**src/rtl/ctrl_pkg.sv**
```systemverilog
// rtl/ctrl_pkg.sv - shared types and encodings for the multi-cycle RV32I controller
package ctrl_pkg;

  typedef enum logic [2:0] {
    S_INIT   = 3'd0,
    S_FETCH  = 3'd1,
    S_DECODE = 3'd2,
    S_EXEC   = 3'd3,
    S_MEM    = 3'd4,
    S_WB     = 3'd5,
    S_HALT   = 3'd6
  } state_t;

  typedef enum logic [2:0] {
    IMM_I    = 3'd0,
    IMM_S    = 3'd1,
    IMM_B    = 3'd2,
    IMM_U    = 3'd3,
    IMM_J    = 3'd4,
    IMM_NONE = 3'd5
  } imm_type_t;

  typedef enum logic [3:0] {
    C_ILLEGAL = 4'd0,
    C_OP      = 4'd1,
    C_OP_IMM  = 4'd2,
    C_LOAD    = 4'd3,
    C_STORE   = 4'd4,
    C_BRANCH  = 4'd5,
    C_JAL     = 4'd6,
    C_JALR    = 4'd7,
    C_LUI     = 4'd8,
    C_AUIPC   = 4'd9
  } inst_class_t;

  localparam logic [6:0] OP     = 7'b0110011;
  localparam logic [6:0] OP_IMM = 7'b0010011;
  localparam logic [6:0] LOAD   = 7'b0000011;
  localparam logic [6:0] STORE  = 7'b0100011;
  localparam logic [6:0] BRANCH = 7'b1100011;
  localparam logic [6:0] JAL    = 7'b1101111;
  localparam logic [6:0] JALR   = 7'b1100111;
  localparam logic [6:0] LUI    = 7'b0110111;
  localparam logic [6:0] AUIPC  = 7'b0010111;

  localparam logic [1:0] PC_PLUS4  = 2'd0;
  localparam logic [1:0] PC_BRANCH = 2'd1;
  localparam logic [1:0] PC_ALU    = 2'd2;

  localparam logic [1:0] WB_ALU = 2'd0;
  localparam logic [1:0] WB_MEM = 2'd1;
  localparam logic [1:0] WB_PC4 = 2'd2;

endpackage

```
**src/rtl/opcode_decoder.sv**
```systemverilog
// rtl/opcode_decoder.sv - opcode to immediate format, instruction class and legality
module opcode_decoder
  import ctrl_pkg::*;
(
  input  logic [6:0]  opcode,
  output imm_type_t   imm_type,
  output inst_class_t inst_class,
  output logic        legal
);

  // pure table lookup; anything not in RV32I base set is illegal
  always_comb begin
    imm_type   = IMM_NONE;
    inst_class = C_ILLEGAL;
    legal      = 1'b1;
    case (opcode)
      OP:      begin imm_type = IMM_NONE; inst_class = C_OP;     end
      OP_IMM:  begin imm_type = IMM_I;    inst_class = C_OP_IMM; end
      LOAD:    begin imm_type = IMM_I;    inst_class = C_LOAD;   end
      STORE:   begin imm_type = IMM_S;    inst_class = C_STORE;  end
      BRANCH:  begin imm_type = IMM_B;    inst_class = C_BRANCH; end
      JAL:     begin imm_type = IMM_J;    inst_class = C_JAL;    end
      JALR:    begin imm_type = IMM_I;    inst_class = C_JALR;   end
      LUI:     begin imm_type = IMM_U;    inst_class = C_LUI;    end
      AUIPC:   begin imm_type = IMM_U;    inst_class = C_AUIPC;  end
      default: legal = 1'b0;
    endcase
  end

endmodule

```
**src/rtl/multicycle_ctrl.sv**
```systemverilog
// rtl/multicycle_ctrl.sv - multi-cycle RV32I sequencer; MULTICYCLE_CTRL_PERF_EN adds cycle/retire counters
module multicycle_ctrl
  import ctrl_pkg::*;
#(
  parameter logic [31:0] RESET_PC = 32'h0000_0000
) (
  input  logic        clk,
  input  logic        rst,
  input  logic [31:0] Instruction,
  input  logic        IMemReady,
  input  logic        DMemReady,
  input  logic        BranchTaken,
  output logic        IMemReq,
  output logic        IrWrite,
  output logic        PcWrite,
  output logic        PcInit,
  output logic [1:0]  PcSrc,
  output logic        AluSrcA,
  output logic        AluSrcB,
  output imm_type_t   ImmType,
  output logic        DMemReq,
  output logic        DMemWe,
  output logic        RegWrite,
  output logic [1:0]  WbSel,
  output logic        Halt,
  output logic [2:0]  State
`ifdef MULTICYCLE_CTRL_PERF_EN
  ,
  output logic [31:0] CycleCnt,
  output logic [31:0] InstRetCnt
`endif
);

  state_t      state;
  imm_type_t   dec_imm;
  inst_class_t inst_class;
  logic        legal;
  logic        alu_a;
  logic        alu_b;

  // RESET_PC and the upper IR bits belong to the datapath, not to sequencing
  logic unused_ok;
  assign unused_ok = ^{Instruction[31:7], RESET_PC};

  opcode_decoder u_dec (
    .opcode     (Instruction[6:0]),
    .imm_type   (dec_imm),
    .inst_class (inst_class),
    .legal      (legal)
  );

  // ALU operand selects per instruction class, held from EXEC to the end
  always_comb begin
    alu_a = 1'b0;
    alu_b = 1'b0;
    case (inst_class)
      C_OP_IMM, C_LOAD, C_STORE, C_JALR, C_LUI: alu_b = 1'b1;
      C_AUIPC: begin alu_a = 1'b1; alu_b = 1'b1; end
      default: ;
    endcase
  end

  // state sequencing; memory ready inputs only matter in their request state
  always_ff @(posedge clk or posedge rst) begin
    if (rst) begin
      state <= S_INIT;
    end else begin
      case (state)
        S_INIT:   state <= S_FETCH;
        S_FETCH:  if (IMemReady) state <= S_DECODE;
        S_DECODE: state <= legal ? S_EXEC : S_HALT;
        S_EXEC: begin
          case (inst_class)
            C_LOAD, C_STORE: state <= S_MEM;
            C_BRANCH:        state <= S_FETCH;
            C_OP, C_OP_IMM, C_JAL, C_JALR, C_LUI, C_AUIPC: state <= S_WB;
            default:         state <= S_HALT;
          endcase
        end
        S_MEM:    if (DMemReady) state <= (inst_class == C_STORE) ? S_FETCH : S_WB;
        S_WB:     state <= S_FETCH;
        S_HALT:   state <= S_HALT;
        default:  state <= S_HALT;
      endcase
    end
  end

  // output decode; gated by rst so in-flight enables drop as soon as reset hits
  always_comb begin
    IMemReq  = 1'b0;
    IrWrite  = 1'b0;
    PcWrite  = 1'b0;
    PcInit   = 1'b0;
    PcSrc    = PC_PLUS4;
    AluSrcA  = 1'b0;
    AluSrcB  = 1'b0;
    ImmType  = IMM_NONE;
    DMemReq  = 1'b0;
    DMemWe   = 1'b0;
    RegWrite = 1'b0;
    WbSel    = WB_ALU;
    Halt     = 1'b0;
    if (!rst) begin
      case (state)
        S_INIT: begin
          PcInit  = 1'b1;
          PcWrite = 1'b1;
        end
        S_FETCH: begin
          IMemReq = 1'b1;
          if (IMemReady) begin
            IrWrite = 1'b1;
            PcWrite = 1'b1;
            PcSrc   = PC_PLUS4;
          end
        end
        S_DECODE: ImmType = dec_imm;
        S_EXEC: begin
          ImmType = dec_imm;
          AluSrcA = alu_a;
          AluSrcB = alu_b;
          case (inst_class)
            C_BRANCH: begin PcWrite = BranchTaken; PcSrc = PC_BRANCH; end
            C_JAL:    begin PcWrite = 1'b1;        PcSrc = PC_BRANCH; end
            C_JALR:   begin PcWrite = 1'b1;        PcSrc = PC_ALU;    end
            default: ;
          endcase
        end
        S_MEM: begin
          ImmType = dec_imm;
          AluSrcA = alu_a;
          AluSrcB = alu_b;
          DMemReq = 1'b1;
          DMemWe  = (inst_class == C_STORE);
        end
        S_WB: begin
          ImmType  = dec_imm;
          AluSrcA  = alu_a;
          AluSrcB  = alu_b;
          RegWrite = 1'b1;
          case (inst_class)
            C_LOAD:        WbSel = WB_MEM;
            C_JAL, C_JALR: WbSel = WB_PC4;
            default:       WbSel = WB_ALU;
          endcase
        end
        S_HALT:  Halt = 1'b1;
        default: ;
      endcase
    end
  end

  assign State = state;

`ifdef MULTICYCLE_CTRL_PERF_EN
  logic retire;
  assign retire = (state == S_WB)
                | (state == S_MEM  && DMemReady && inst_class == C_STORE)
                | (state == S_EXEC && inst_class == C_BRANCH);

  // active-cycle and retired-instruction counters, free-running modulo 2^32
  always_ff @(posedge clk or posedge rst) begin
    if (rst) begin
      CycleCnt   <= 32'd0;
      InstRetCnt <= 32'd0;
    end else begin
      if (state != S_INIT && state != S_HALT) CycleCnt <= CycleCnt + 32'd1;
      if (retire) InstRetCnt <= InstRetCnt + 32'd1;
    end
  end
`endif

endmodule

```
**config.mk**
```make
export PLATFORM = ihp-sg13g2
export DESIGN_NAME = multicycle_ctrl
export DESIGN_NICKNAME = d
export VERILOG_FILES = /design/src/rtl/ctrl_pkg.sv /design/src/rtl/opcode_decoder.sv /design/src/rtl/multicycle_ctrl.sv
export SDC_FILE = /design/constraint.sdc
export NUM_CORES = 1
export LEC_CHECK = 0
export ABC_AREA = 1
export BUFFER_PORTS_ARGS = -buffer_cell sg13g2_buf_2
export CORE_AREA = 17 17 80 83
export DETAILED_ROUTE_END_ITERATION = 8
export DIE_AREA = 0 0 97 100
export PLACE_DENSITY = 0.61
export SETUP_SLACK_MARGIN = 0.05
export SLEW_MARGIN = 40
export SYNTH_ARGS = -nofsm -noshare
export SYNTH_HDL_FRONTEND = slang
export SYNTH_SLANG_ARGS = --single-unit
```
**constraint.sdc**
```tcl
create_clock -name clk -period 1.19 [get_ports clk]
set_clock_uncertainty 0.05 [all_clocks]
set_input_delay 0.238 -clock clk [delete_from_list [all_inputs] [get_ports clk]]
set_output_delay 0.238 -clock clk [all_outputs]
set_load 0.03 [all_outputs]
```
* Word level (Yosys, flattened, before mapping)
Memory sizes are Yosys's and may differ from the RTL's.
Index checks and enable logic that the tools add are counted.
Widths: inputs -> output; s select.
** Storage, ports and cells
- Register bits after elaboration :: 3
- ROM bits :: 48
- Bits of input ports :: 37
- Logic and storage cells :: 78
- Memories kept :: 1
** Memories
- (name not given) :: words 16, bits a word 3, read ports 1, clocked after Yosys merged registers in 0, wr ports 0, line multicycle_ctrl.sv:73 : case (inst_class)
** Operators by class
- Equal/unequal tests :: 25
- Mux-type cells :: 40
- Reduce and logical (&&, ||, !) cells :: 11
** Operator list (count)
- $pmux 4 s9 :: 1
- $pmux 3 s5 :: 2
- $mux 1 :: 23
- $eq 7x6->1 const B :: 3
- $eq 7x7->1 const B :: 3
- $mux 3 :: 6
- $eq 4x3->1 const B :: 4
- $eq 7x5->1 const B :: 2
- $eq 3x3->1 const B :: 3
- $reduce_or 9->1 :: 1
- $eq 4x2->1 const B :: 2
- $eq 4x4->1 const B :: 2
- $mux 2 :: 4
- $pmux 2 s2 :: 2
- $reduce_or 2->1 :: 4
- $eq 7x2->1 const B :: 1
- $eq 3x2->1 const B :: 2
- $reduce_or 3->1 :: 2
- $reduce_or 6->1 :: 1
- $ne 2x2->1 const B :: 2
- $reduce_or 4->1 :: 1
- $eq 3x1->1 const B :: 1
- $logic_not 3->1 :: 1
- $pmux 1 s3 :: 1
- 2 further kinds :: 2

* Depth between registers and ports, before layout
Gate-level depths: netlist of run 1.
- Word-level depth :: 7
- Mapped depth :: 12
- Mapped depth without buffers :: 12

* Hierarchy
From an unflattened synthesis of run 1, not the netlist that was laid out.
** Second synthesis, totals
- Cells, all modules :: 114
- Area total of the unflattened synthesis :: 1150.3 µm²
** Modules (own cells, without submodules)
- multicycle_ctrl :: times used 1, cells an instance 81, area an instance 861.8 µm², seq. area each 147.0 µm²
- opcode_decoder :: times used 1, cells an instance 33, area an instance 288.5 µm², seq. area each 0.0 µm²

* Least setup slack after synthesis of run 1
OpenSTA, ideal clock, no wires.
- Path type :: reg-to-output
- Start point :: reg state[0], in the netlist State[0]
- End point :: out PcWrite
- Arrival :: 1296 ps
- Data required time :: 902 ps
- Path slack :: -394 ps
- Stages on the path, launching flop included :: 7
- Path through :: dfrbpq_1 -> inv_1 -> nor3_1 -> nand2_1 -> inv_1 -> nor2_1 -> o21ai_1
** On the way
- Longest elaborated chain between the ends :: 3
** RTL lines
- start: declaration :: line multicycle_ctrl.sv:34 : state_t state;
- start signal: assignment :: line multicycle_ctrl.sv:71 : S_DECODE: state <= legal ? S_EXEC : S_HALT;
- start signal: assignment :: line multicycle_ctrl.sv:80 : S_MEM: if (DMemReady) state <= (inst_class == C_STORE) ? S_FETCH : S_WB;
- $eq 3x2->1, or another cell as far along :: line multicycle_ctrl.sv:104 : case (state)
- $pmux 1 s3 * :: line multicycle_ctrl.sv:104
- $mux 1 * :: line multicycle_ctrl.sv:103 : if (!rst) begin
- end: declaration :: line multicycle_ctrl.sv:15 : output logic PcWrite,
Mark *: on every way between the ends. The rest lies on a longest branch, timed or not.

* Worst setup path after layout of run 1
- Start point :: in Instruction[1]
- End point :: out ImmType[0]
** On the way
- Longest elaborated chain between the ends :: 5
** RTL lines
- start: declaration :: line multicycle_ctrl.sv:9 : input logic [31:0] Instruction,
- $eq 7x5->1, or another cell as far along :: line opcode_decoder.sv:16 : case (opcode)
- $reduce_or 3->1 (no line) / $reduce_or 2->1 (equally long branches)
- $pmux 3 s5 * :: line opcode_decoder.sv:16
- $mux 3 * :: line multicycle_ctrl.sv:104
- $mux 3 * :: line multicycle_ctrl.sv:103
- end: declaration :: line multicycle_ctrl.sv:20 : output imm_type_t ImmType,
Marks and branches as above.

==> impl_metrics.csv, run 1 <==
group,metric,value,unit
floorplan,core,3770,um2
timing,period_minus_slack,1.30,ns
timing,drv_fanout,0,
timing,finalSetupViolations,9,
timing,rsz0062_at_grt,"yes",
worst_setup_path,crit_end,"ImmType[0]",
timing,finalSetupTns,-0.499,ns
cells_and_area,syn2layout_area_growth,123,%
status,violations,"negative setup slack",
worst_setup_path,worstRegToRegCells,11,
logic_synthesis,synth.net_count,134,
detailed_routing,drtIter0Drc,55,
hold_path,whs_path_depth,3,
placement,place.gp.congestion,0.499,
logic_synthesis,yosysWarnings,1,
logic_synthesis,synth_top_area_share,15.2,%
grt,grt_pass1_wl,5740,um
cells_and_area,final_area,2160,um2
detailed_routing,drt_pass1_iterations,4,
worst_setup_path,worstPathMaxFanout,4,
detailed_routing,route.detailed.drc,0,
run,max_cap_viol_count,0,
timing,tightestPinTransition,0.237,ns
timing,min_period_over_period,109,%
logic_synthesis,synth_area,965,um2
clocking,clock_sinks,3,
clocking,cts-root-buf,"buf_2",
cells_and_area,drive_gt1_share,57.9,%
grt,grt_pass1_vias,934,
clocking,clock_path_buffers,2,
worst_setup_path,r2r-end,"State[0]$_DFFE_PP0P_",
logic_synthesis,ys_ff_latch,3,
timing,hold_viol,0,
clocking,htree_levels,1,
floorplan,dieArea,9700,um2
logic_synthesis,synth.avg_cell_area,9.95,um2
placement,hpwl,2530,um
logic_synthesis,synth_area_leaders,"dfrbpq_1, a21oi_1, nor3_1",
detailed_routing,antenna_left,0,
power,cellLeakagePower,124,nW
logic_synthesis,yosysTopAreaCell,"dfrbpq_1",
cells_and_area,nets,216,
logic_synthesis,synthCells,97,
detailed_routing,vias,878,
placement,placed_area,1500,um2
placement,portBuffers,31,
clocking,cts-buffers-inserted,3,
hold_path,hp-class,"primary input to flip-flop",
power,peakVddDrop,1650,uV
floorplan,initial_core_util,25.6,%
timing,worst_slack,-0.113,ns
floorplan,die_w,97,um
power,powerDensity,515,nW/um2
worst_setup_path,cp-end-kind,"output port",
logic_synthesis,seq_area_frac_synth,15.2,%
clocking,clkTransAtPathRegs,0.03,ns
worst_setup_path,crit_path_start_kind,"primary input",
grt,grt_overflow,0,
status,outcome,"finished with violations",
timing,fmax,767,MHz
worst_setup_path,cp_data_arrival_time,1.01,ns
worst_setup_path,critPathKind,"primary input to output port",
worst_setup_path,startpoint,"Instruction[1]",
floorplan,nWellTaps,0,
floorplan,die_y,100,um
grt,antenna_found_initial,0,
detailed_routing,routed_wirelength,3660,um
logic_synthesis,yosysUniqueCellTypes,20,
clocking,clock_latency,0.14,ns
clocking,hold_buffers,0,
floorplan,ios,57,
timing,relSlewSlack,90.6,%
cells_and_area,n_fill_cell,228,
detailed_routing,viasPerCell,4.93,
grt,grt_start_max_net_pins,7,
grt,track_usage,5.38,%
cells_and_area,diodes,0,
worst_setup_path,crit_required,0.90,ns
detailed_routing,wl_per_cell,20.6,um
worst_setup_path,r2r_setup_slack,0.07,ns
clocking,cts_tree,"done",
timing,drv_slew,0,
worst_setup_path,timing.rr.start,"State[2]$_DFFE_PP0P_",
floorplan,row_count,16,
cells_and_area,largest_reg_flops,3,
-- worst max-delay path: stages --
cell,delay (ns)
buf_8,0.05
nand2_2,0.06
nor2_2,0.13
nand2_2,0.09
nor2_2,0.09
nor2_2,0.06
a21oi_2,0.09
nand2b_1,0.11
buf_8,0.10
-- area by class of cell --
type	instances	area [um2]	area share (%)
Sequential cell	3	152	7.07
Inverter	19	143	6.65
Multi-Input combinational cell	75	833	38.6
Clock inverter	1	5.44	0.253
Timing Repair Buffer	77	994	46.1
Clock buffer	3	27.2	1.26
-- worst min-delay path by stage --
| stage | slack, ns | start | endpoint |
|---|---|---|---|
| after global placement | 0.36 | State[0]$_DFFE_PP0P_ | State[2]$_DFFE_PP0P_ |
| after global routing | 0.33 | IMemReady | State[2]$_DFFE_PP0P_ |
| final | 0.30 | IMemReady | State[2]$_DFFE_PP0P_ |
| after CTS | 0.29 | IMemReady | State[2]$_DFFE_PP0P_ |
| after detailed placement | 0.37 | State[0]$_DFFE_PP0P_ | State[2]$_DFFE_PP0P_ |
| after floorplan | 0.32 | IMemReady | State[2]$_DFFE_PP0P_ |
-- timing repair --
action	4_1_cts	5_1_grt
pin swaps	15	22
setup buffers	21	9
setup endpoints to repair	12	17
resized for setup	41	25
-- logic make-up after synthesis --
kind of cell	after synthesis	share of synthesized area [%]
AND/OR/NAND/NOR	60	58.1
flip-flops	3	15.2
AO/OA/AOI/OAI	15	14.5
buffers and inverters	19	12.2
-- layer usage --
metal / GRT usage, % / vias to the layer above / routed length [um]
Metal2: 15.3 / 390 / 2140
Metal5: 0 / - / 0
Metal1: - / 474 / -
Metal3: 7.41 / 14 / 1450
Metal4: 0 / 0 / 65
-- layout by cell type (no fill, tap or decap), types with 5 or more instances in the layout --
cell and n:
buf_2 24, buf_8 15, nand2_2 11, buf_1 37, inv_2 10, nand3_1 5, nor3_2 7, inv_1 6
nand2_1 7, nor2b_2 7, a21oi_2 6, nor2_2 10, nor3_1 5
-- Yosys cell counts, drive strengths merged --
cell	number
inv	19
nand2	18
nor2	12
nor3	12
a21oi	10
nor2b	8
nand3	5
o21ai	4
dfrbpq	3
nand2b	2
a21o	1
and2	1
nand3b	1
nor4	1
-- where the power goes --
part	internal [W]	switching (W)	total, W
clock	0.0000516	0.0000332	0.0000849
combinational	0.000347	0.000406	0.000754
sequential	0.000220	0.0000509	0.000271
total	0.000619	0.000491	0.00111
-- metrics by stage --
stage	util (%)	instances	worst slack, ns	power (W)	hold slack [ns]
after floorplan	-	97	-0.0268	0.000614	0.323
after global placement	39.8	153	-0.121	0.000774	0.358
after detailed placement	39.8	153	-0.135	0.000794	0.370
after CTS	52.6	178	-0.121	0.00104	0.291
after global routing	57.1	178	-0.189	0.00120	0.325
final	57.1	178	-0.113	0.00111	0.299
No activity file was read; power rests on OpenSTA's default activity.
==> run 2, diff against run 1 <==
--- a/config.mk
+++ b/config.mk
@@ -7,12 +7,11 @@
 export LEC_CHECK = 0
 export ABC_AREA = 1
 export BUFFER_PORTS_ARGS = -buffer_cell sg13g2_buf_2
-export CORE_AREA = 17 17 80 83
+export CORE_AREA = 20 20 83 86
 export DETAILED_ROUTE_END_ITERATION = 8
-export DIE_AREA = 0 0 97 100
+export DIE_AREA = 0 0 103 106
 export PLACE_DENSITY = 0.61
 export SETUP_SLACK_MARGIN = 0.05
-export SLEW_MARGIN = 40
 export SYNTH_ARGS = -nofsm -noshare
 export SYNTH_HDL_FRONTEND = slang
 export SYNTH_SLANG_ARGS = --single-unit
==> constraint.sdc (replaced) <==
create_clock -name clk -period 1.2 [get_ports clk]
set_clock_uncertainty 0.05 [all_clocks]
set_input_delay 0.24 -clock clk [delete_from_list [all_inputs] [get_ports clk]]
set_output_delay 0.24 -clock clk [all_outputs]
set_load 0.03 [all_outputs]
==> impl_metrics.csv, run 2 (same netlist as run 1, synthesis figures left out) <==
group,metric,value,unit
worst_setup_path,slowest_stage,"buf_2",
clocking,clock_latency,0.13,ns
floorplan,dieArea,10900,um2
timing,rsz0062_at_grt,"yes",
detailed_routing,drt_pass1_iterations,4,
floorplan,ios,57,
floorplan,initial_core_util,25.6,%
worst_setup_path,worstRegToRegCells,10,
clocking,clock_sinks,3,
grt,grt_overflow,0,
placement,place.gp.congestion,0.559,
grt,grt_pass1_vias,857,
worst_setup_path,path_delay_family,"simple AND/OR/NAND/NOR gates",
clocking,clkTransAtPathRegs,0.03,ns
cells_and_area,final_cell_mix,"buf_1, buf_2, buf_8",
cells_and_area,final_cells,173,
cells_and_area,syn2layout_area_growth,111,%
worst_setup_path,path_depth,10,
detailed_routing,route.detailed.drc,0,
timing,finalSetupViolations,8,
worst_setup_path,crit_required,0.91,ns
hold_path,hp-class,"primary input to flip-flop",
worst_setup_path,crit_path_start_kind,"primary input",
cells_and_area,multi_input_area,833,um2
timing,tightestPinTransition,0.233,ns
detailed_routing,antenna_left,0,
detailed_routing,drtIter0Drc,87,
hold_path,whs_path_depth,3,
timing,worst_slack,-0.106,ns
power,powerDensity,505,nW/um2
worst_setup_path,max_stage_delay,0.11,ns
hold_path,min-delay-start,"IMemReady",
timing,period_minus_slack,1.31,ns
worst_setup_path,critPathBufInv,4,
placement,dp.cells,152,
floorplan,core,3770,um2
clocking,cts_tree,"done",
status,violations,"negative setup slack",
detailed_routing,vias,847,
grt,antenna_found_initial,0,
clocking,htree_levels,1,
cells_and_area,largest_reg_flops,3,
detailed_routing,routed_wirelength,3590,um
clocking,cts-root-buf,"buf_2",
cells_and_area,drive_gt1_share,57.2,%
worst_setup_path,r2r-end,"State[0]$_DFFE_PP0P_",
timing,drv_fanout,0,
worst_setup_path,crit_chain,"buf_8 > nand2_2 > nor2b_2 > buf_2 > nand2_2 > inv_2 > nor2_2 > a21oi_2 > nand2b_1 > buf_8",
grt,grt_start_max_net_pins,7,
floorplan,die_w,103,um
placement,portBuffers,31,
power,peakVddDrop,1820,uV
grt,track_usage,4.56,%
timing,hold_viol,0,
cells_and_area,diodes,0,
cells_and_area,n_fill_cell,233,
worst_setup_path,cp-end-kind,"output port",
floorplan,row_count,16,
worst_setup_path,timing.rr.start,"State[1]$_DFFE_PP0P_",
detailed_routing,wl_per_cell,20.8,um
timing,relSlewSlack,90.7,%
placement,hpwl,2650,um
cells_and_area,regArea,152,um2
worst_setup_path,critPathKind,"primary input to output port",
timing,drv_slew,0,
cells_and_area,nets,211,
status,outcome,"finished with violations",
hold_path,hold_path_end,"State[2]$_DFFE_PP0P_",
clocking,cts-buffers-inserted,3,
worst_setup_path,cp_data_arrival_time,1.02,ns
cells_and_area,utilization,53.9,%
power,cellLeakagePower,127,nW
worst_setup_path,r2r_setup_slack,0.10,ns
grt,grt_pass1_wl,5520,um
clocking,hold_buffers,0,
timing,min_period_over_period,109,%
floorplan,die_y,106,um
cells_and_area,layout_commonest_cell,"buf_1",
detailed_routing,viasPerCell,4.90,
timing,fmax,766,MHz
clocking,clock_path_buffers,2,
worst_setup_path,worstPathMaxFanout,4,
run,max_cap_viol_count,0,
floorplan,nWellTaps,0,
-- run 2: cell count changes in the layout (fill, tap and decap cells not counted), sizes merged --
cell / previous run / this run
buf: 80 / 75
-- run 2: how the worst max path moves through the flow --
| stage | endpoint | start | slack (ns) |
|---|---|---|---|
| global placement | AluSrcB | Instruction[3] | -0.12 |
| detailed placement | AluSrcB | Instruction[3] | -0.13 |
| CTS | AluSrcB | Instruction[2] | -0.12 |
| global route | ImmType[0] | Instruction[0] | -0.16 |
| floorplan | PcWrite | State[2]$_DFFE_PP0P_ | -0.02 |
| finish | ImmType[0] | Instruction[0] | -0.11 |
-- run 2: metrics by stage --
| step | instance area (um2) | power (W) | TNS, ns | worst slack (ns) | hold slack [ns] |
|---|---|---|---|---|---|
| 6_report | 2040 | 0.00103 | -0.419 | -0.106 | 0.305 |
| 5_1_grt | 2040 | 0.00111 | -1.03 | -0.160 | 0.332 |
| 4_1_cts | 1830 | 0.000958 | -0.447 | -0.119 | 0.286 |
| 3_5_place_dp | 1490 | 0.000785 | -0.527 | -0.132 | 0.368 |
| 3_3_place_gp | 1490 | 0.000770 | -0.392 | -0.117 | 0.359 |
| 2_1_floorplan | 1040 | 0.000609 | -0.0188 | -0.0188 | 0.325 |
-- run 2: area by class of cell --
| cell class | instances | share of cell area [%] |
|---|---|---|
| inverters | 19 | 7.22 |
| clock inverters | 1 | 0.267 |
| flip-flops and latches | 3 | 7.49 |
| multi-input cells | 75 | 40.9 |
| repair buffers | 72 | 42.8 |
| clock buffers | 3 | 1.34 |
-- run 2: report_power, final --
group | total, W | switching (W) | internal, W
Sequential | 0.000263 | 0.0000446 | 0.000218
Combinational | 0.000682 | 0.000391 | 0.000291
Clock | 0.0000830 | 0.0000318 | 0.0000512
Total | 0.00103 | 0.000467 | 0.000561
-- run 2: repair_timing --
action	CTS	global route
pin swaps	15	23
gates cloned	0	0
endpoints found under the setup margin	12	15
gates resized for setup	33	25
setup buffers	9	13
endpoints found under the hold margin	0	0
-- run 2: layer usage --
| metal | GRT usage [%] | wire [um] | vias to the layer above |
|---|---|---|---|
| Metal1 | - | - | 467 |
| Metal2 | 12.7 | 1990 | 362 |
| Metal3 | 6.48 | 1510 | 18 |
| Metal4 | 0 | 100 | 0 |
| Metal5 | 0 | 0 | - |
-- run 2: worst reg2reg max path: cells and delay by family, from the launching register on --
kind / cells / stage delay, ns
buffers and inverters: 4 / 0.29
and+or+nand+nor: 5 / 0.34
AOI/OAI and AO/OA: 1 / 0.08
DFF: 1 / 0.22
==> run 3, diff against run 2 <==
--- a/config.mk
+++ b/config.mk
@@ -10,8 +10,9 @@
 export CORE_AREA = 20 20 83 86
 export DETAILED_ROUTE_END_ITERATION = 8
 export DIE_AREA = 0 0 103 106
-export PLACE_DENSITY = 0.61
+export PLACE_DENSITY = 0.66
 export SETUP_SLACK_MARGIN = 0.05
 export SYNTH_ARGS = -nofsm -noshare
 export SYNTH_HDL_FRONTEND = slang
+export SYNTH_HIERARCHICAL = 1
 export SYNTH_SLANG_ARGS = --single-unit
==> impl_metrics.csv, run 3 <==
group,metric,value,unit
grt,track_usage,4.79,%
worst_setup_path,crit_chain,"buf_16 > nand3b_1 > buf_4 > nor3_2 > o21ai_1 > nand2_2 > buf_1 > nand4_1 > nand2_1 > nand2_2 > nand2_2 > buf_8",
hold_path,hp-class,"primary input to flip-flop",
power,peakVddDrop,1900,uV
timing,worst_slack,-0.287,ns
status,outcome,"finished with violations",
floorplan,dieArea,10900,um2
grt,grt_overflow,0,
logic_synthesis,synth.net_count,151,
cells_and_area,layout_commonest_cell,"buf_1",
logic_synthesis,seq_area_frac_synth,12.8,%
detailed_routing,vias,999,
clocking,hold_buffers,0,
clocking,cts-buffers-inserted,3,
clocking,htree_levels,1,
worst_setup_path,slowest_stage,"nand4_1",
detailed_routing,routed_wirelength,3780,um
grt,grt_most_used_layer,"Metal2",
floorplan,initial_core_util,30.5,%
worst_setup_path,max_stage_delay,0.12,ns
cells_and_area,final_cell_mix,"buf_1, buf_2, nand2_1",
hold_path,whs_path_depth,3,
detailed_routing,drt_pass1_iterations,4,
logic_synthesis,yosysTopAreaCell,"nand2_1",
status,violations,"negative setup slack",
timing,min_period_over_period,124,%
logic_synthesis,synth_area,1150,um2
logic_synthesis,synth_area_leaders,"nand2_1, dfrbpq_1, nor2_1",
floorplan,die_w,103,um
timing,rsz0062_at_grt,"yes",
placement,hpwl,3010,um
worst_setup_path,critPathKind,"primary input to output port",
worst_setup_path,r2r_setup_slack,0.32,ns
worst_setup_path,critPathBufInv,4,
clocking,cts-root-buf,"buf_2",
grt,metal3_usage,6.42,%
clocking,clock_path_buffers,2,
worst_setup_path,crit_required,0.91,ns
floorplan,ios,57,
timing,fmax,673,MHz
worst_setup_path,r2r-end,"State[0]$_DFFE_PP0P_",
cells_and_area,drive_gt1_share,49.0,%
hold_path,min-delay-start,"IMemReady",
timing,hold_viol,0,
worst_setup_path,crit_path_frequent_cell,"nand2_2",
timing,finalSetupViolations,13,
detailed_routing,viasPerCell,5.00,
floorplan,core,3770,um2
worst_setup_path,path_delay_family,"simple AND/OR/NAND/NOR gates",
logic_synthesis,synth_top_area_share,14.5,%
placement,place.gp.congestion,0.556,
detailed_routing,wl_per_cell,18.9,um
power,cellLeakagePower,112,nW
cells_and_area,diodes,0,
cells_and_area,final_cells,200,
cells_and_area,largest_reg_flops,3,
worst_setup_path,crit_path_start_kind,"primary input",
hold_path,hold_path_end,"State[0]$_DFFE_PP0P_",
clocking,clock_latency,0.13,ns
placement,portBuffers,31,
logic_synthesis,synth.avg_cell_area,10.1,um2
cells_and_area,nets,238,
worst_setup_path,worstPathMaxFanout,5,
placement,dp.cells,187,
placement,dp_slack,-0.295,ns
grt,grt_pass1_vias,994,
worst_setup_path,worstRegToRegCells,7,
detailed_routing,route.detailed.drc,0,
detailed_routing,antenna_left,0,
worst_setup_path,path_depth,12,
logic_synthesis,synthFlopType,"dfrbpq_1",
cells_and_area,syn2layout_area_growth,98.6,%
clocking,clkTransAtPathRegs,0.03,ns
grt,antenna_found_initial,0,
floorplan,die_y,106,um
worst_setup_path,timing.rr.start,"State[1]$_DFFE_PP0P_",
logic_synthesis,synthMostInstantiatedCell,"nand2_1",
detailed_routing,drtIter0Drc,52,
clocking,cts_tree,"done",
timing,relSlewSlack,91.1,%
detailed_routing,metal4WireLength,89,um
power,powerDensity,418,nW/um2
grt,grt_pass1_wl,5930,um
floorplan,row_count,16,
timing,drv_fanout,0,
logic_synthesis,yosysUniqueCellTypes,22,
grt,metal2_usage,13.9,%
logic_synthesis,yosysWarnings,4,
worst_setup_path,cp-end-kind,"output port",
timing,period_minus_slack,1.49,ns
timing,tightestPinTransition,0.222,ns
grt,grt.metal4_usage,0,%
logic_synthesis,synth_commonest_cells,"nand2_1, inv_1, nor2_1, nand3_1, nor3_1",
floorplan,nWellTaps,0,
worst_setup_path,cp_data_arrival_time,1.20,ns
timing,drv_slew,0,
logic_synthesis,ys_ff_latch,3,
clocking,clock_sinks,3,
grt,grt_start_max_net_pins,9,
detailed_routing,drt-metal2-wl,2250,um
run,max_cap_viol_count,0,
logic_synthesis,synthCells,114,
worst_setup_path,startpoint,"Instruction[3]",
detailed_routing,wl_metal3,1440,um
## run 3: cell types whose count changed after synthesis, moves of 3 or more
cell,before,now
nand4_1,0,3
nor3_2,2,5
nand2_2,7,2
nor2b_1,6,0
nand3_1,5,8
a21oi_1,10,6
nor2_2,5,2
nor2_1,7,14
nand2_1,11,23
## run 3: kinds of logic after synthesis
group,share of synthesized area [%]
buffers and inverters,13.7
AND/OR/NAND/NOR,63.9
flip-flops,12.8
AO/OA/AOI/OAI,9.62
## run 3: what timing repair did
item	in CTS	in global routing
resized for setup	41	15
setup buffers	11	5
pin swaps	17	13
endpoints found under the setup margin	16	17
## run 3: worst max-delay path by stage
stage,endpoint
after floorplan,PcSrc[0]
after global placement,PcWrite
after detailed placement,PcWrite
after CTS,PcWrite
after global routing,PcWrite
final,PcWrite
## run 3: metal layers
| metal | vias to the layer above | share of wire (%) |
|---|---|---|
| Metal5 | - | 0 |
| Metal4 | 0 | 2.4 |
| Metal3 | 20 | 38 |
| Metal2 | 429 | 59 |
| Metal1 | 550 | - |
## run 3: metrics by stage
step	cell area, um2	utilization, %	TNS, ns	power, W	hold WS [ns]
after detailed placement	1790	47.5	-3.14	0.000784	0.403
after floorplan	1240	-	-0.862	0.000647	0.333
after CTS	2200	58.4	-2.36	0.000937	0.282
final	2280	60.5	-2.66	0.000954	0.282
after global placement	1790	47.5	-2.79	0.000771	0.391
after global routing	2280	60.5	-3.67	0.00101	0.296
## run 3: power breakdown
group / total [W] / internal, W / switching, W
Combinational: 0.000590 / 0.000251 / 0.000338
Sequential: 0.000283 / 0.000217 / 0.0000665
Clock: 0.0000816 / 0.0000511 / 0.0000304
## run 3: final cells by class
type	count	area, um2
Inverter	18	140
Multi-Input combinational cell	92	987
Timing Repair Buffer	83	973
Clock inverter	1	5.44
Sequential cell	3	152
Fill cell	225	1490
Clock buffer	3	27.2
## run 3: worst min-delay path, stage by stage
cell and delay (ns):
buf_2 0.06, nand3b_1 0.08, nand2_1 0.05
